## src/rtl/fetch_pkg.sv

```systemverilog
// fetch_pkg: shared types and defaults for the instruction prefetch queue.
//   fq_entry_t   - {pc, instr} pair held by one queue slot (default widths)
//   FQ_*         - default geometry / reset constants for fetch_queue
//   FQ_NOP       - no-operation instruction encoding
package fetch_pkg;

   localparam int FQ_ADDR_W  = 16;
   localparam int FQ_INSTR_W = 32;
   localparam int FQ_DEPTH   = 4;
   localparam int FQ_PC_STEP = 4;

   localparam logic [FQ_ADDR_W-1:0]  FQ_RESET_PC = 16'h0000;
   localparam logic [FQ_INSTR_W-1:0] FQ_NOP      = 32'h0000_0013;

   typedef struct packed {
      logic [FQ_ADDR_W-1:0]  pc;
      logic [FQ_INSTR_W-1:0] instr;
   } fq_entry_t;

endpackage

```

## src/rtl/fq_storage.sv

```systemverilog
// fq_storage: DEPTH-entry circular buffer of {pc, instr} pairs.
// Ports:
//   clock, reset    - rising-edge clock, synchronous active-high reset
//   clear           - drop all entries (pointers to zero)
//   wr_en/wr_pc/wr_instr - write one entry at the write pointer
//   rd_en           - advance the read pointer past the head
//   rd_pc/rd_instr  - asynchronous read of the head entry
// Reset also zeroes the array so the head reads 0 right after reset.
module fq_storage
   import fetch_pkg::*;
#(
   parameter int DEPTH   = FQ_DEPTH,
   parameter int ADDR_W  = FQ_ADDR_W,
   parameter int INSTR_W = FQ_INSTR_W
) (
   input  logic               clock,
   input  logic               reset,
   input  logic               clear,
   input  logic               wr_en,
   input  logic [ADDR_W-1:0]  wr_pc,
   input  logic [INSTR_W-1:0] wr_instr,
   input  logic               rd_en,
   output logic [ADDR_W-1:0]  rd_pc,
   output logic [INSTR_W-1:0] rd_instr
);

   localparam int PTR_W = $clog2(DEPTH);

   logic [ADDR_W-1:0]  pc_mem_r    [DEPTH];
   logic [INSTR_W-1:0] instr_mem_r [DEPTH];
   logic [PTR_W-1:0]   wr_ptr_r;
   logic [PTR_W-1:0]   rd_ptr_r;

   // Entry array and wrapping read/write pointers.
   always_ff @(posedge clock) begin
      if (reset) begin
         for (int i = 0; i < DEPTH; i++) begin
            pc_mem_r[i]    <= '0;
            instr_mem_r[i] <= '0;
         end
         wr_ptr_r <= '0;
         rd_ptr_r <= '0;
      end else if (clear) begin
         wr_ptr_r <= '0;
         rd_ptr_r <= '0;
      end else begin
         if (wr_en) begin
            pc_mem_r[wr_ptr_r]    <= wr_pc;
            instr_mem_r[wr_ptr_r] <= wr_instr;
            wr_ptr_r              <= wr_ptr_r + PTR_W'(1);
         end
         if (rd_en) begin
            rd_ptr_r <= rd_ptr_r + PTR_W'(1);
         end
      end
   end

   assign rd_pc    = pc_mem_r[rd_ptr_r];
   assign rd_instr = instr_mem_r[rd_ptr_r];

endmodule

```

## src/rtl/fetch_queue.sv

```systemverilog
// fetch_queue: instruction prefetch stage. Owns the fetch PC, reads the
// combinational ROM whenever there is room, and queues {pc, instr} pairs
// for the control unit (valid/ready). A redirect flushes and restarts.
// Ports:
//   clock, reset              - rising-edge clock, synchronous active-high reset
//   fetch_en                  - allow ROM reads (pops still allowed when low)
//   redirect, redirect_pc     - flush and restart fetching at redirect_pc
//   rom_addr / rom_data       - ROM address (= fetch PC) and its data
//   instr_valid/instr_ready   - head handshake
//   instr, instr_pc           - head instruction and its PC
//   count                     - occupied entries
// Build option: FETCH_QUEUE_BYPASS_EN forwards rom_data straight to the
// outputs when the queue is empty, removing one cycle of latency.
module fetch_queue
   import fetch_pkg::*;
#(
   parameter int                DEPTH    = FQ_DEPTH,
   parameter int                ADDR_W   = FQ_ADDR_W,
   parameter int                INSTR_W  = FQ_INSTR_W,
   parameter int                PC_STEP  = FQ_PC_STEP,
   parameter logic [ADDR_W-1:0] RESET_PC = '0
) (
   input  logic                     clock,
   input  logic                     reset,
   input  logic                     fetch_en,
   input  logic                     redirect,
   input  logic [ADDR_W-1:0]        redirect_pc,
   output logic [ADDR_W-1:0]        rom_addr,
   input  logic [INSTR_W-1:0]       rom_data,
   output logic                     instr_valid,
   input  logic                     instr_ready,
   output logic [INSTR_W-1:0]       instr,
   output logic [ADDR_W-1:0]        instr_pc,
   output logic [$clog2(DEPTH):0]   count
);

   localparam int                CNT_W   = $clog2(DEPTH) + 1;
   localparam logic [CNT_W-1:0]  DEPTH_C = CNT_W'(DEPTH);
   localparam logic [ADDR_W-1:0] STEP_C  = ADDR_W'(PC_STEP);

   logic [ADDR_W-1:0]  fetch_pc_r;
   logic [CNT_W-1:0]   count_r;
   logic               q_valid_s;
   logic               space_s;
   logic               push_s;
   logic               pop_s;
   logic               byp_s;
   logic               wr_en_s;
   logic               rd_en_s;
   logic [ADDR_W-1:0]  q_pc_s;
   logic [INSTR_W-1:0] q_instr_s;

   // Push/pop decode and head mux. Room is computed from the stored head
   // only, so push never depends on the bypassed valid (no comb loop).
   always_comb begin
      q_valid_s = (count_r != {CNT_W{1'b0}});
      space_s   = (count_r < DEPTH_C) | (q_valid_s & instr_ready);
      push_s    = fetch_en & ~redirect & ~reset & space_s;
`ifdef FETCH_QUEUE_BYPASS_EN
      byp_s     = ~q_valid_s & push_s;
`else
      byp_s     = 1'b0;
`endif
      if (byp_s) begin
         instr_valid = 1'b1;
         instr       = rom_data;
         instr_pc    = fetch_pc_r;
      end else begin
         instr_valid = q_valid_s;
         instr       = q_instr_s;
         instr_pc    = q_pc_s;
      end
      pop_s   = instr_valid & instr_ready;
      // A bypassed entry that is consumed immediately is never stored.
      wr_en_s = push_s & ~(byp_s & pop_s);
      rd_en_s = pop_s & ~byp_s & ~redirect;
   end

   // Fetch PC and occupancy; redirect overrides push and pop.
   always_ff @(posedge clock) begin
      if (reset) begin
         fetch_pc_r <= RESET_PC;
         count_r    <= '0;
      end else if (redirect) begin
         fetch_pc_r <= redirect_pc;
         count_r    <= '0;
      end else begin
         if (push_s) begin
            fetch_pc_r <= fetch_pc_r + STEP_C;
         end
         case ({wr_en_s, rd_en_s})
            2'b10:   count_r <= count_r + CNT_W'(1);
            2'b01:   count_r <= count_r - CNT_W'(1);
            default: count_r <= count_r;
         endcase
      end
   end

   fq_storage #(
      .DEPTH   (DEPTH),
      .ADDR_W  (ADDR_W),
      .INSTR_W (INSTR_W)
   ) u_storage (
      .clock    (clock),
      .reset    (reset),
      .clear    (redirect),
      .wr_en    (wr_en_s),
      .wr_pc    (fetch_pc_r),
      .wr_instr (rom_data),
      .rd_en    (rd_en_s),
      .rd_pc    (q_pc_s),
      .rd_instr (q_instr_s)
   );

   assign rom_addr = fetch_pc_r;
   assign count    = count_r;

endmodule

```

## config.mk

```make
export PLATFORM = ihp-sg13g2
export DESIGN_NAME = fetch_queue
export DESIGN_NICKNAME = d
export VERILOG_FILES = /design/src/rtl/fetch_pkg.sv /design/src/rtl/fq_storage.sv /design/src/rtl/fetch_queue.sv
export SDC_FILE = /design/constraint.sdc
export NUM_CORES = 1
export LEC_CHECK = 0
export BUFFER_PORTS_ARGS = -buffer_cell sg13g2_buf_2
export CORE_ASPECT_RATIO = 2
export CORE_UTILIZATION = 59
export DETAILED_ROUTE_END_ITERATION = 6
export PLACE_DENSITY_LB_ADDON = 0.2
export RECOVER_POWER = 100
export SYNTH_ARGS = -nofsm -noshare
export SYNTH_HDL_FRONTEND = slang
export SYNTH_SLANG_ARGS = --single-unit
```

## constraint.sdc

```tcl
create_clock -name clock -period 1.3 [get_ports clock]
set_input_delay 0.13 -clock clock [delete_from_list [all_inputs] [get_ports clock]]
set_output_delay 0.13 -clock clock [all_outputs]
set_load 0.05 [all_outputs]
```

==> run metrics, run 1 <==
outcome completed; Min-Delay Path Class in2reg; Tmin final 1236 ps; die height 294.5 um; Setup-failing EPs final 0; DR WL Metal4 836 um; # H-tree levels 2; FILL cells 1413; CTS sink count 217; fmax 809.4 MHz; first-pass GRT wire length 56.97 mm; Initial Util 0.5985; cell row count 68; TritonRoute pass-1 iters 4; CP startpoint kind flop; Register-to-Register Path Depth 6; Metal2 WL 21.46 mm; number of CTS-inserted buffers 33; Metal3 WL 14.60 mm; FF/Latch Area 10640 sq um; overall routed net length 36.89 mm; Tcrit/Tclk final 0.9504; RSZ-0062 raised after global routing no; vias after detailed routing 7850; initial antenna violation count 0; Root Buffer buf_8; multi-input logic area 8305 sq um; Worst setup EP type primary output; Port Buffers 120; worst-skew pair later-pin latency 300 ps; vias per cell 5.811; dpl hpwl 28.37 mm; Layout area overhead 23.88%; Fin. Hold Viols 0; P per Cell Area 633.3 nW/um^2; clock-pin slew on the worst setup and hold paths 30 ps; relative slew slack 0.8962; drt drc 0; critical setup path kind reg2out; boundary pin count 121; largest net degree at the start of global routing 9; Leak 697.2 nW; hold depth 3; initial drt markers 440; CP Max Fanout 8; vias in the first global route 8187; Post-DRT Antenna Nets 0; CTS tree built; tap cells 0; count of cell types in the netlist 30; All-Layer GR Usage 0.1017; DIE WIDTH 164.7 um; synth warn 1; Max Slew Vio Count 0; core box area 33190 sq um; Mapped Cells 931; Seq cells post-synth 217; full die area 48510 sq um; gpl congestion 0.5312; Clock Path Buffers 3; final net count 1404; wire per inst 27.30 um; Mapped Area 19860 sq um; clock skew 8.853 ps; Max-cap violations 0; sequential area share after synthesis 0.5352; placed cells 1312; share of post-route cells with drive strength above 1 0.1399; final non-filler cell total 1351; Antenna diodes 0; Remaining Overflow, GRT 0; pins over their fanout limit 0; critical path required time 1170 ps; arrival time at the worst endpoint 1110 ps; Hold Slack 13.58 ps; Synth Area per Inst 21.33 sq um; Slew @ Worst Pin 260.3 ps; Max rail drop VDD 10820 uV
## critical path, cell delays in order (launching register included)
cell and delay (ps):
dfrbpq_2 200, buf_8 100, buf_8 110, mux4_1 240, buf_2 150
## power by group
part           switching, mW  internal [mW]  total, mW
registers             0.0574           9.19       9.25
logic                  0.553          0.361      0.914
clock network           1.91           3.51       5.42
## logic make-up (layout without fill, tap and decap cells)
kind of cell / count (synthesis) / in the layout / synth area share
buffers and inverters: 103 / 307 / 0.04796
flip-flops: 217 / 217 / 0.5352
multiplexers: 193 / 193 / 0.2245
other: 1 / 217 / 0.0003654
AND/OR/NAND/NOR: 314 / 314 / 0.1413
AO/OA/AOI/OAI: 90 / 90 / 0.04111
XOR/XNOR: 13 / 13 / 0.009500
## metrics by stage
stage | TNS, ps | setup WS [ps] | power (mW) | util | instance area (sq um)
after floorplan | 0 | 1.268 | 9.927 | - | 21430
after global placement | 0 | 38.43 | 10.21 | 0.6931 | 23000
after detailed placement | 0 | 1.974 | 10.22 | 0.6931 | 23000
after CTS | -77.15 | -14.61 | 15.60 | 0.7399 | 24560
after global routing | 0 | 1.402 | 15.91 | 0.7414 | 24610
final | 0 | 64.50 | 15.58 | 0.7414 | 24610
## layout make-up
cell class,count,share of cell area
Clock inverter,1,0.0002212
Multi-Input combinational cell,610,0.3375
Sequential cell,217,0.4323
Tie cell,217,0.06401
Timing Repair Buffer,264,0.1059
Clock buffer,34,0.05826
Inverter,8,0.001844
## sequential cells by signal, indices dropped and copies added (netlist names), named ones only
| register | cells |
|---|---|
| u_storage.instr_mem_r | 128 |
| u_storage.rd_ptr_r | 2 |
| rom_addr | 16 |
| count | 3 |
| u_storage.pc_mem_r | 64 |
| u_storage.wr_ptr_r | 2 |
## cells in the mapped netlist (all sizes together)
| cell | number | area [sq um] |
|---|---|---|
| or3 | 1 | 12.70 |
| nand3b | 2 | 25.40 |
| and3 | 1 | 12.70 |
| or4 | 1 | 14.52 |
| mux2 | 145 | 2631 |
| or2 | 3 | 27.22 |
| nand4 | 5 | 54.43 |
| nand3 | 53 | 480.8 |
| a21oi | 26 | 235.9 |
| and4 | 3 | 43.55 |
| nor2 | 6 | 43.55 |
| nor2b | 146 | 1325 |
| nand2 | 57 | 413.7 |
| mux4 | 48 | 1829 |
| dfrbpq | 217 | 10630 |
| nor3 | 14 | 141.5 |
| o21ai | 64 | 580.6 |
| xnor2 | 9 | 130.6 |
| inv | 8 | 45.36 |
| xor2 | 4 | 58.06 |
| nand2b | 10 | 90.72 |
| tiehi | 1 | 7.258 |
| buf | 95 | 907.2 |
| and2 | 5 | 45.36 |
| nor4 | 7 | 76.20 |
## worst paths after layout
path	slack, ps	endpoint	start
worst max-delay path	60	instr[19]	flop
worst min-delay path	10	u_storage.instr_mem_r[3][23]	rom_data[23]
worst max register to register	70	u_storage.instr_mem_r[1][21]	count[2]
worst min register to register	290	u_storage.instr_mem_r[3][4]	u_storage.instr_mem_r[3][4]
## layer usage
metal | vias up | track usage | share of wire
Metal2 | 3602 | 0.2762 | 0.58
Metal5 | - | 0 | 0.000054
Metal3 | 134 | 0.1429 | 0.40
Metal4 | 2 | 0.0005510 | 0.023
Metal1 | 4112 | - | -
## repair_timing
| action | CTS | global route |
|---|---|---|
| setup endpoints to repair | 42 | 83 |
| setup buffers | 0 | 2 |
| resized for setup | 18 | 21 |
| pin swaps | 0 | 0 |
| hold buffers | 1 | 1 |
| hold endpoints to repair | 1 | 1 |
## cells in the final DEF, fill, tap and decap left out, drive strengths merged, types with 10 or more instances in the layout
cell type / instances
tiehi: 217
o21ai: 64
a21oi: 26
mux2: 145
nor2b: 146
dfrbpq: 217
mux4: 48
buf: 296
nand2b: 10
nand2: 57
nor3: 14
nand3: 53
Note: power is estimated with default switching activity, not from simulation.
==> run 2, diff against run 1 <==
--- a/config.mk
+++ b/config.mk
@@ -9,6 +9,7 @@
 export CORE_ASPECT_RATIO = 2
 export CORE_UTILIZATION = 59
 export DETAILED_ROUTE_END_ITERATION = 6
+export GPL_TIMING_DRIVEN = 0
 export PLACE_DENSITY_LB_ADDON = 0.2
 export RECOVER_POWER = 100
 export SYNTH_ARGS = -nofsm -noshare
==> run 2 against run 1 <==
Net effect:
- the flow now finishes with violations (negative setup slack)
- hold slack gained 7.6 ps
- clock power is 0.7% higher
- sequential share of layout area decreased by 2.7 points
- combinational power increased by 19%
- routed wire length up 26%
- die area did not move
- global-route usage is 2.4 points higher
- critical path type is now reg2reg
- largest power group unchanged
- highest routed layer unchanged
==> run metrics, run 2 (synthesis gave the netlist of run 1 again) <==
outcome finished, violations left; failing checks negative setup slack; pins over their fanout limit 0 (unchanged); tap cells 0 (unchanged); die height 294.5 um (unchanged); Min-Delay Path Class in2reg; cell row count 68 (unchanged); dpl hpwl 33.77 mm (+19%); Fin. Hold Viols 0 (unchanged); DIE WIDTH 164.7 um (unchanged); RSZ-0062 raised after global routing yes; Initial Util 0.5985 (unchanged); Setup-failing EPs final 72 (+72); overall routed net length 46.48 mm (+26%); final net count 1467 (+4.5%); Max-cap violations 0 (unchanged); Port Buffers 118 (-1.7%); Antenna diodes 0 (unchanged); post-route cell area 26250 sq um (+6.7%); FF/Latch Area 10640 sq um (unchanged); Leak 657.1 nW (-5.8%); Top reg by flops u_storage.instr_mem_r; TritonRoute pass-1 iters 5 (+1); All-Layer GR Usage 0.1255 (+0.02379); clock skew 12.62 ps (+3.771 ps); max reg flops 128 (unchanged); Final WS setup -61.45 ps (-126.0 ps); Crit path max-delay family buffers and inverters; Place WS -932.4 ps (-934.4 ps); CP startpoint kind flop; # H-tree levels 2 (unchanged); initial drt markers 669 (+52%); first-pass GRT wire length 67.63 mm (+19%); wire per inst 32.87 um (+20%); Post-DRT Antenna Nets 0 (unchanged); Register-to-Register Path Depth 10 (+4); critical path depth 10 (+6); initial antenna violation count 0 (unchanged); CTS tree built; hold depth 3 (unchanged); number of CTS-inserted buffers 33 (unchanged); share of post-route cells with drive strength above 1 0.1726 (+0.03266); arrival time at the worst endpoint 1540 ps (+430 ps); core box area 33190 sq um (unchanged); relative slew slack 0.8918 (-0.004387); Max Slew Vio Count 0 (unchanged); P per Cell Area 601.3 nW/um^2 (-5.0%); CP Buf/Inv Count 6 (+3); Tcrit/Tclk final 1.047 (+0.09689); Max rail drop VDD 7691 uV (-29%); Clock Path Buffers 3 (unchanged); most common cell after layout, fill and taps aside tiehi; most frequent cells in the layout 217 x tiehi, 214 x dfrbpq_1, 146 x nor2b_1; full die area 48510 sq um (unchanged); Root Buffer buf_8; vias in the first global route 8857 (+8.2%); multi-input logic area 8305 sq um (unchanged); critical path required time 1480 ps (+310 ps); CP Cell Sequence nor2b_1 -> nor3_2 -> buf_1 -> nand3_1 -> buf_2 -> buf_8 -> buf_16 -> buf_16 -> buf_16 -> mux2_1; Layout area overhead 32.15%; vias per cell 6.293 (+8.3%); slowest stage cell, crit path dfrbpq_2; drt drc 0 (unchanged); vias after detailed routing 8898 (+13%); gpl congestion 0.5408 (+1.8%); FILL cells 1229 (-13%); delay of the slowest critical-path stage 200 ps (-40 ps); critical setup path kind reg2reg; Worst setup EP type flop; fmax 734.5 MHz (-9.3%); worst-skew pair later-pin latency 300 ps (about the same); Remaining Overflow, GRT 0 (unchanged); CP Max Fanout 8 (unchanged); CTS sink count 217 (unchanged); boundary pin count 121 (unchanged); Crit path top cell by count buf_16; Slew @ Worst Pin 271.3 ps (+11.00 ps); clock-pin slew on the worst setup and hold paths 30 ps (about the same); placed inst area 23050 sq um (+0.18%); Tmin final 1361 ps (+126.0 ps); largest net degree at the start of global routing 9 (unchanged)
-- run 2: cell count changes in the layout (fill, tap and decap cells not counted), sizes merged --
cell         previous run  this run
dlygate4sd3             2         4
buf                   296       357
-- run 2: metrics by stage --
stage / TNS, ps / hold WS [ps] / util / power (mW) / cells
finish: -1857 / 21.19 / 0.7909 / 15.78 / 1414
global route: -9977 / 3.197 / 0.7909 / 16.10 / 1414
CTS: -354.9 / 0.9674 / 0.7760 / 15.72 / 1405
detailed placement: -116460 / 287.4 / 0.6944 / 10.26 / 1340
global placement: -14730 / 281.3 / 0.6780 / 10.21 / 1265
floorplan: 0 / 228.7 / - / 9.927 / 1147
-- run 2: per-layer routing --
layer / wire, um / GRT usage / up-vias
Metal5: 16 / 0 / -
Metal4: 3658 / 0.01029 / 6
Metal3: 16670 / 0.1572 / 433
Metal2: 26140 / 0.3550 / 4220
Metal1: - / - / 4239
-- run 2: worst paths after layout --
path | slack (ps) | start | to
setup / recovery | -60 | count[2] | u_storage.instr_mem_r[2][26]
hold / removal | 20 | rom_data[25] | u_storage.instr_mem_r[3][25]
setup reg to reg | -60 | count[2] | u_storage.instr_mem_r[2][26]
hold reg to reg | 300 | u_storage.instr_mem_r[3][11] | u_storage.instr_mem_r[3][11]
-- run 2: timing repair --
item | in CTS | in global routing
setup endpoints to repair | 238 | 192
setup buffers | 33 | 12
pin swaps | 6 | 6
hold buffers | 4 | 0
hold endpoints to repair | 4 | 0
resized for setup | 162 | 62
-- run 2: final cells by class --
cell class	count	share of cell area
buffer	88	0.04237
clock buffer	34	0.05461
clock inverter	1	0.0002074
inverter	8	0.001728
multi-input combinational	610	0.3164
sequential	217	0.4052
tie	217	0.06000
timing repair buffer	239	0.1195
-- run 2: where the power goes --
part,switching [mW],internal [mW],total [mW]
clock network,1.95,3.51,5.46
logic,0.635,0.456,1.09
registers,0.0461,9.19,9.24
total,2.63,13.2,15.8
-- run 2: tightest hold or removal path, stage by stage --
cell and delay (ps):
buf_2 80, nand3_1 40, o21ai_1 40
==> run 3, diff against run 2 <==
--- a/config.mk
+++ b/config.mk
@@ -7,7 +7,7 @@
 export LEC_CHECK = 0
 export BUFFER_PORTS_ARGS = -buffer_cell sg13g2_buf_2
 export CORE_ASPECT_RATIO = 2
-export CORE_UTILIZATION = 59
+export CORE_UTILIZATION = 50
 export DETAILED_ROUTE_END_ITERATION = 6
 export GPL_TIMING_DRIVEN = 0
 export PLACE_DENSITY_LB_ADDON = 0.2
==> run 3 against run 2 <==
Net effect:
- the flow now finishes without violations
- global-route usage decreased by 1.9 points
- core utilization is 13 points lower
- sequential cell count stayed put
- count of clock-buffer cells in the layout is the same
- routed wire length down 2.1%
- combinational power about the same
- clock skew shrank 6.3 ps
- die area rose by 15%
- total power is 2.0% higher
- register-to-register slack better by 80 ps
- largest cell class unchanged
==> run metrics, run 3 (synthesis gave the netlist of run 1 again) <==
pins over their fanout limit 0 (unchanged); core box area 39340 sq um (+19%); Clock Path Buffers 3 (unchanged); dpl hpwl 34.32 mm (+1.6%); final net count 1449 (-1.2%); Fin. Hold Viols 0 (unchanged); Port Buffers 118 (unchanged); share of post-route cells with drive strength above 1 0.1769 (+0.004374); Max-cap violations 0 (unchanged); boundary pin count 121 (unchanged); critical setup path kind reg2reg; largest net degree at the start of global routing 9 (unchanged); Post-DRT Antenna Nets 0 (unchanged); placed cells 1340 (unchanged); first-pass GRT wire length 66.63 mm (-1.5%); Top reg by flops u_storage.instr_mem_r; initial drt markers 470 (-30%); Max rail drop VDD 12430 uV (+62%); Hold Buf Count CTS 0 (-4); CP Max Fanout 8 (unchanged); vias after detailed routing 8495 (-4.5%); initial antenna violation count 0 (unchanged); final non-filler cell total 1396 (-1.3%); Setup-failing EPs final 0 (-100%); max reg flops 128 (unchanged); die height 316.9 um (+7.6%); cell row count 74 (+8.8%); DIE WIDTH 175.9 um (+6.8%); CTS sink count 217 (unchanged); Initial Util 0.5049 (-0.09357); Hold Slack 71.94 ps (+50.75 ps); Worst setup EP type flop; clock-pin slew on the worst setup and hold paths 30 ps (about the same); drt drc 0 (unchanged); arrival time at the worst endpoint 1420 ps (-120 ps); Antenna diodes 0 (unchanged); wire per inst 32.61 um (-0.81%); outcome completed; full die area 55750 sq um (+15%); RSZ-0062 raised after global routing yes; clock skew 6.353 ps (-6.272 ps); tap cells 0 (unchanged); Layout area overhead 31.42%; gpl congestion 0.5220 (-3.5%); worst-skew pair later-pin latency 250 ps (-50 ps); All-Layer GR Usage 0.1066 (-0.01895); relative slew slack 0.8709 (-0.02094); Tmin final 1285 ps (-76.38 ps); CTS tree built; fmax 778.2 MHz (+5.9%); TritonRoute pass-1 iters 5 (unchanged); Slew @ Worst Pin 323.8 ps (+52.51 ps); vias per cell 6.085 (-3.3%); Leak 1028 nW (+56%); Pwr Total 16.11 mW (+2.0%); CP startpoint kind flop; P per Cell Area 617.0 nW/um^2 (+2.6%); vias in the first global route 8712 (-1.6%); Min-Delay Path Class in2reg; number of CTS-inserted buffers 33 (unchanged); overall routed net length 45.52 mm (-2.1%); Max Slew Vio Count 0 (unchanged); Remaining Overflow, GRT 0 (unchanged); Root Buffer buf_16; # H-tree levels 2 (unchanged); most common cell after layout, fill and taps aside tiehi; most frequent cells in the layout 217 x tiehi, 214 x dfrbpq_1, 146 x nor2b_1; Tcrit/Tclk final 0.9885 (-0.05876); critical path required time 1430 ps (-50 ps)
run 3: changes by cell type in the layout (fill, tap and decap cells not counted), moves of 4 or more:
cell,previous run,this run
buf_8,34,26
buf_4,54,47
buf_1,123,108
dlygate4sd3_1,4,0
buf_2,96,108
buf_16,50,54
run 3: power by group:
part	total (mW)	switching [mW]	internal (mW)
registers	9.24	0.0434	9.20
logic	1.07	0.630	0.442
clock network	5.79	1.99	3.81
total	16.1	2.66	13.4
run 3: critical path: stages, from the launching register on:
cell	delay, ps
dfrbpq_2	200
nor2b_1	110
nor3_2	140
nand3b_1	140
buf_4	130
buf_16	80
buf_16	70
buf_16	70
buf_16	80
mux2_1	130
run 3: timing repair:
item | in CTS | in global routing
pin swaps | 5 | 6
setup buffers | 13 | 14
setup endpoints to repair | 231 | 169
resized for setup | 152 | 55
run 3: area by class of cell:
class / instances / area [sq um]
fillers: 1818 / 13240
flip-flops and latches: 217 / 10640
multi-input cells: 610 / 8332
repair buffers: 219 / 2821
tie cells: 217 / 1575
clock buffers: 34 / 1542
plain buffers: 90 / 1145
inverters: 8 / 45.36
clock inverters: 1 / 5.443
run 3: metrics by stage:
| step | setup WS, ps | cell area, sq um | utilization | setup TNS [ps] |
|---|---|---|---|---|
| 6_report | 14.93 | 26100 | 0.6635 | 0 |
| 3_3_place_gp | -164.4 | 22500 | 0.5720 | -11150 |
| 2_1_floorplan | 1.268 | 21430 | - | 0 |
| 4_1_cts | -20.91 | 25620 | 0.6512 | -37.46 |
| 5_1_grt | -49.97 | 26100 | 0.6635 | -2521 |
| 3_5_place_dp | -932.0 | 23050 | 0.5858 | -114140 |
run 3: routing by layer:
metal   wire [um]  part of all wire  track usage
Metal2      26060              0.57       0.2946
Metal5         16           0.00035            0
Metal4       2219             0.049     0.004970
Metal3      17220              0.38       0.1427
run 3: worst paths after layout:
check / start / slack [ps] / cells past startpoint / end
hold reg to reg: u_storage.instr_mem_r[3][4] / 290 / 2 / u_storage.instr_mem_r[3][4]
setup reg to reg: count[2] / 10 / 9 / u_storage.instr_mem_r[1][26]
setup / recovery: count[2] / 10 / 9 / u_storage.instr_mem_r[1][26]
hold / removal: rom_data[24] / 70 / 3 / u_storage.instr_mem_r[3][24]
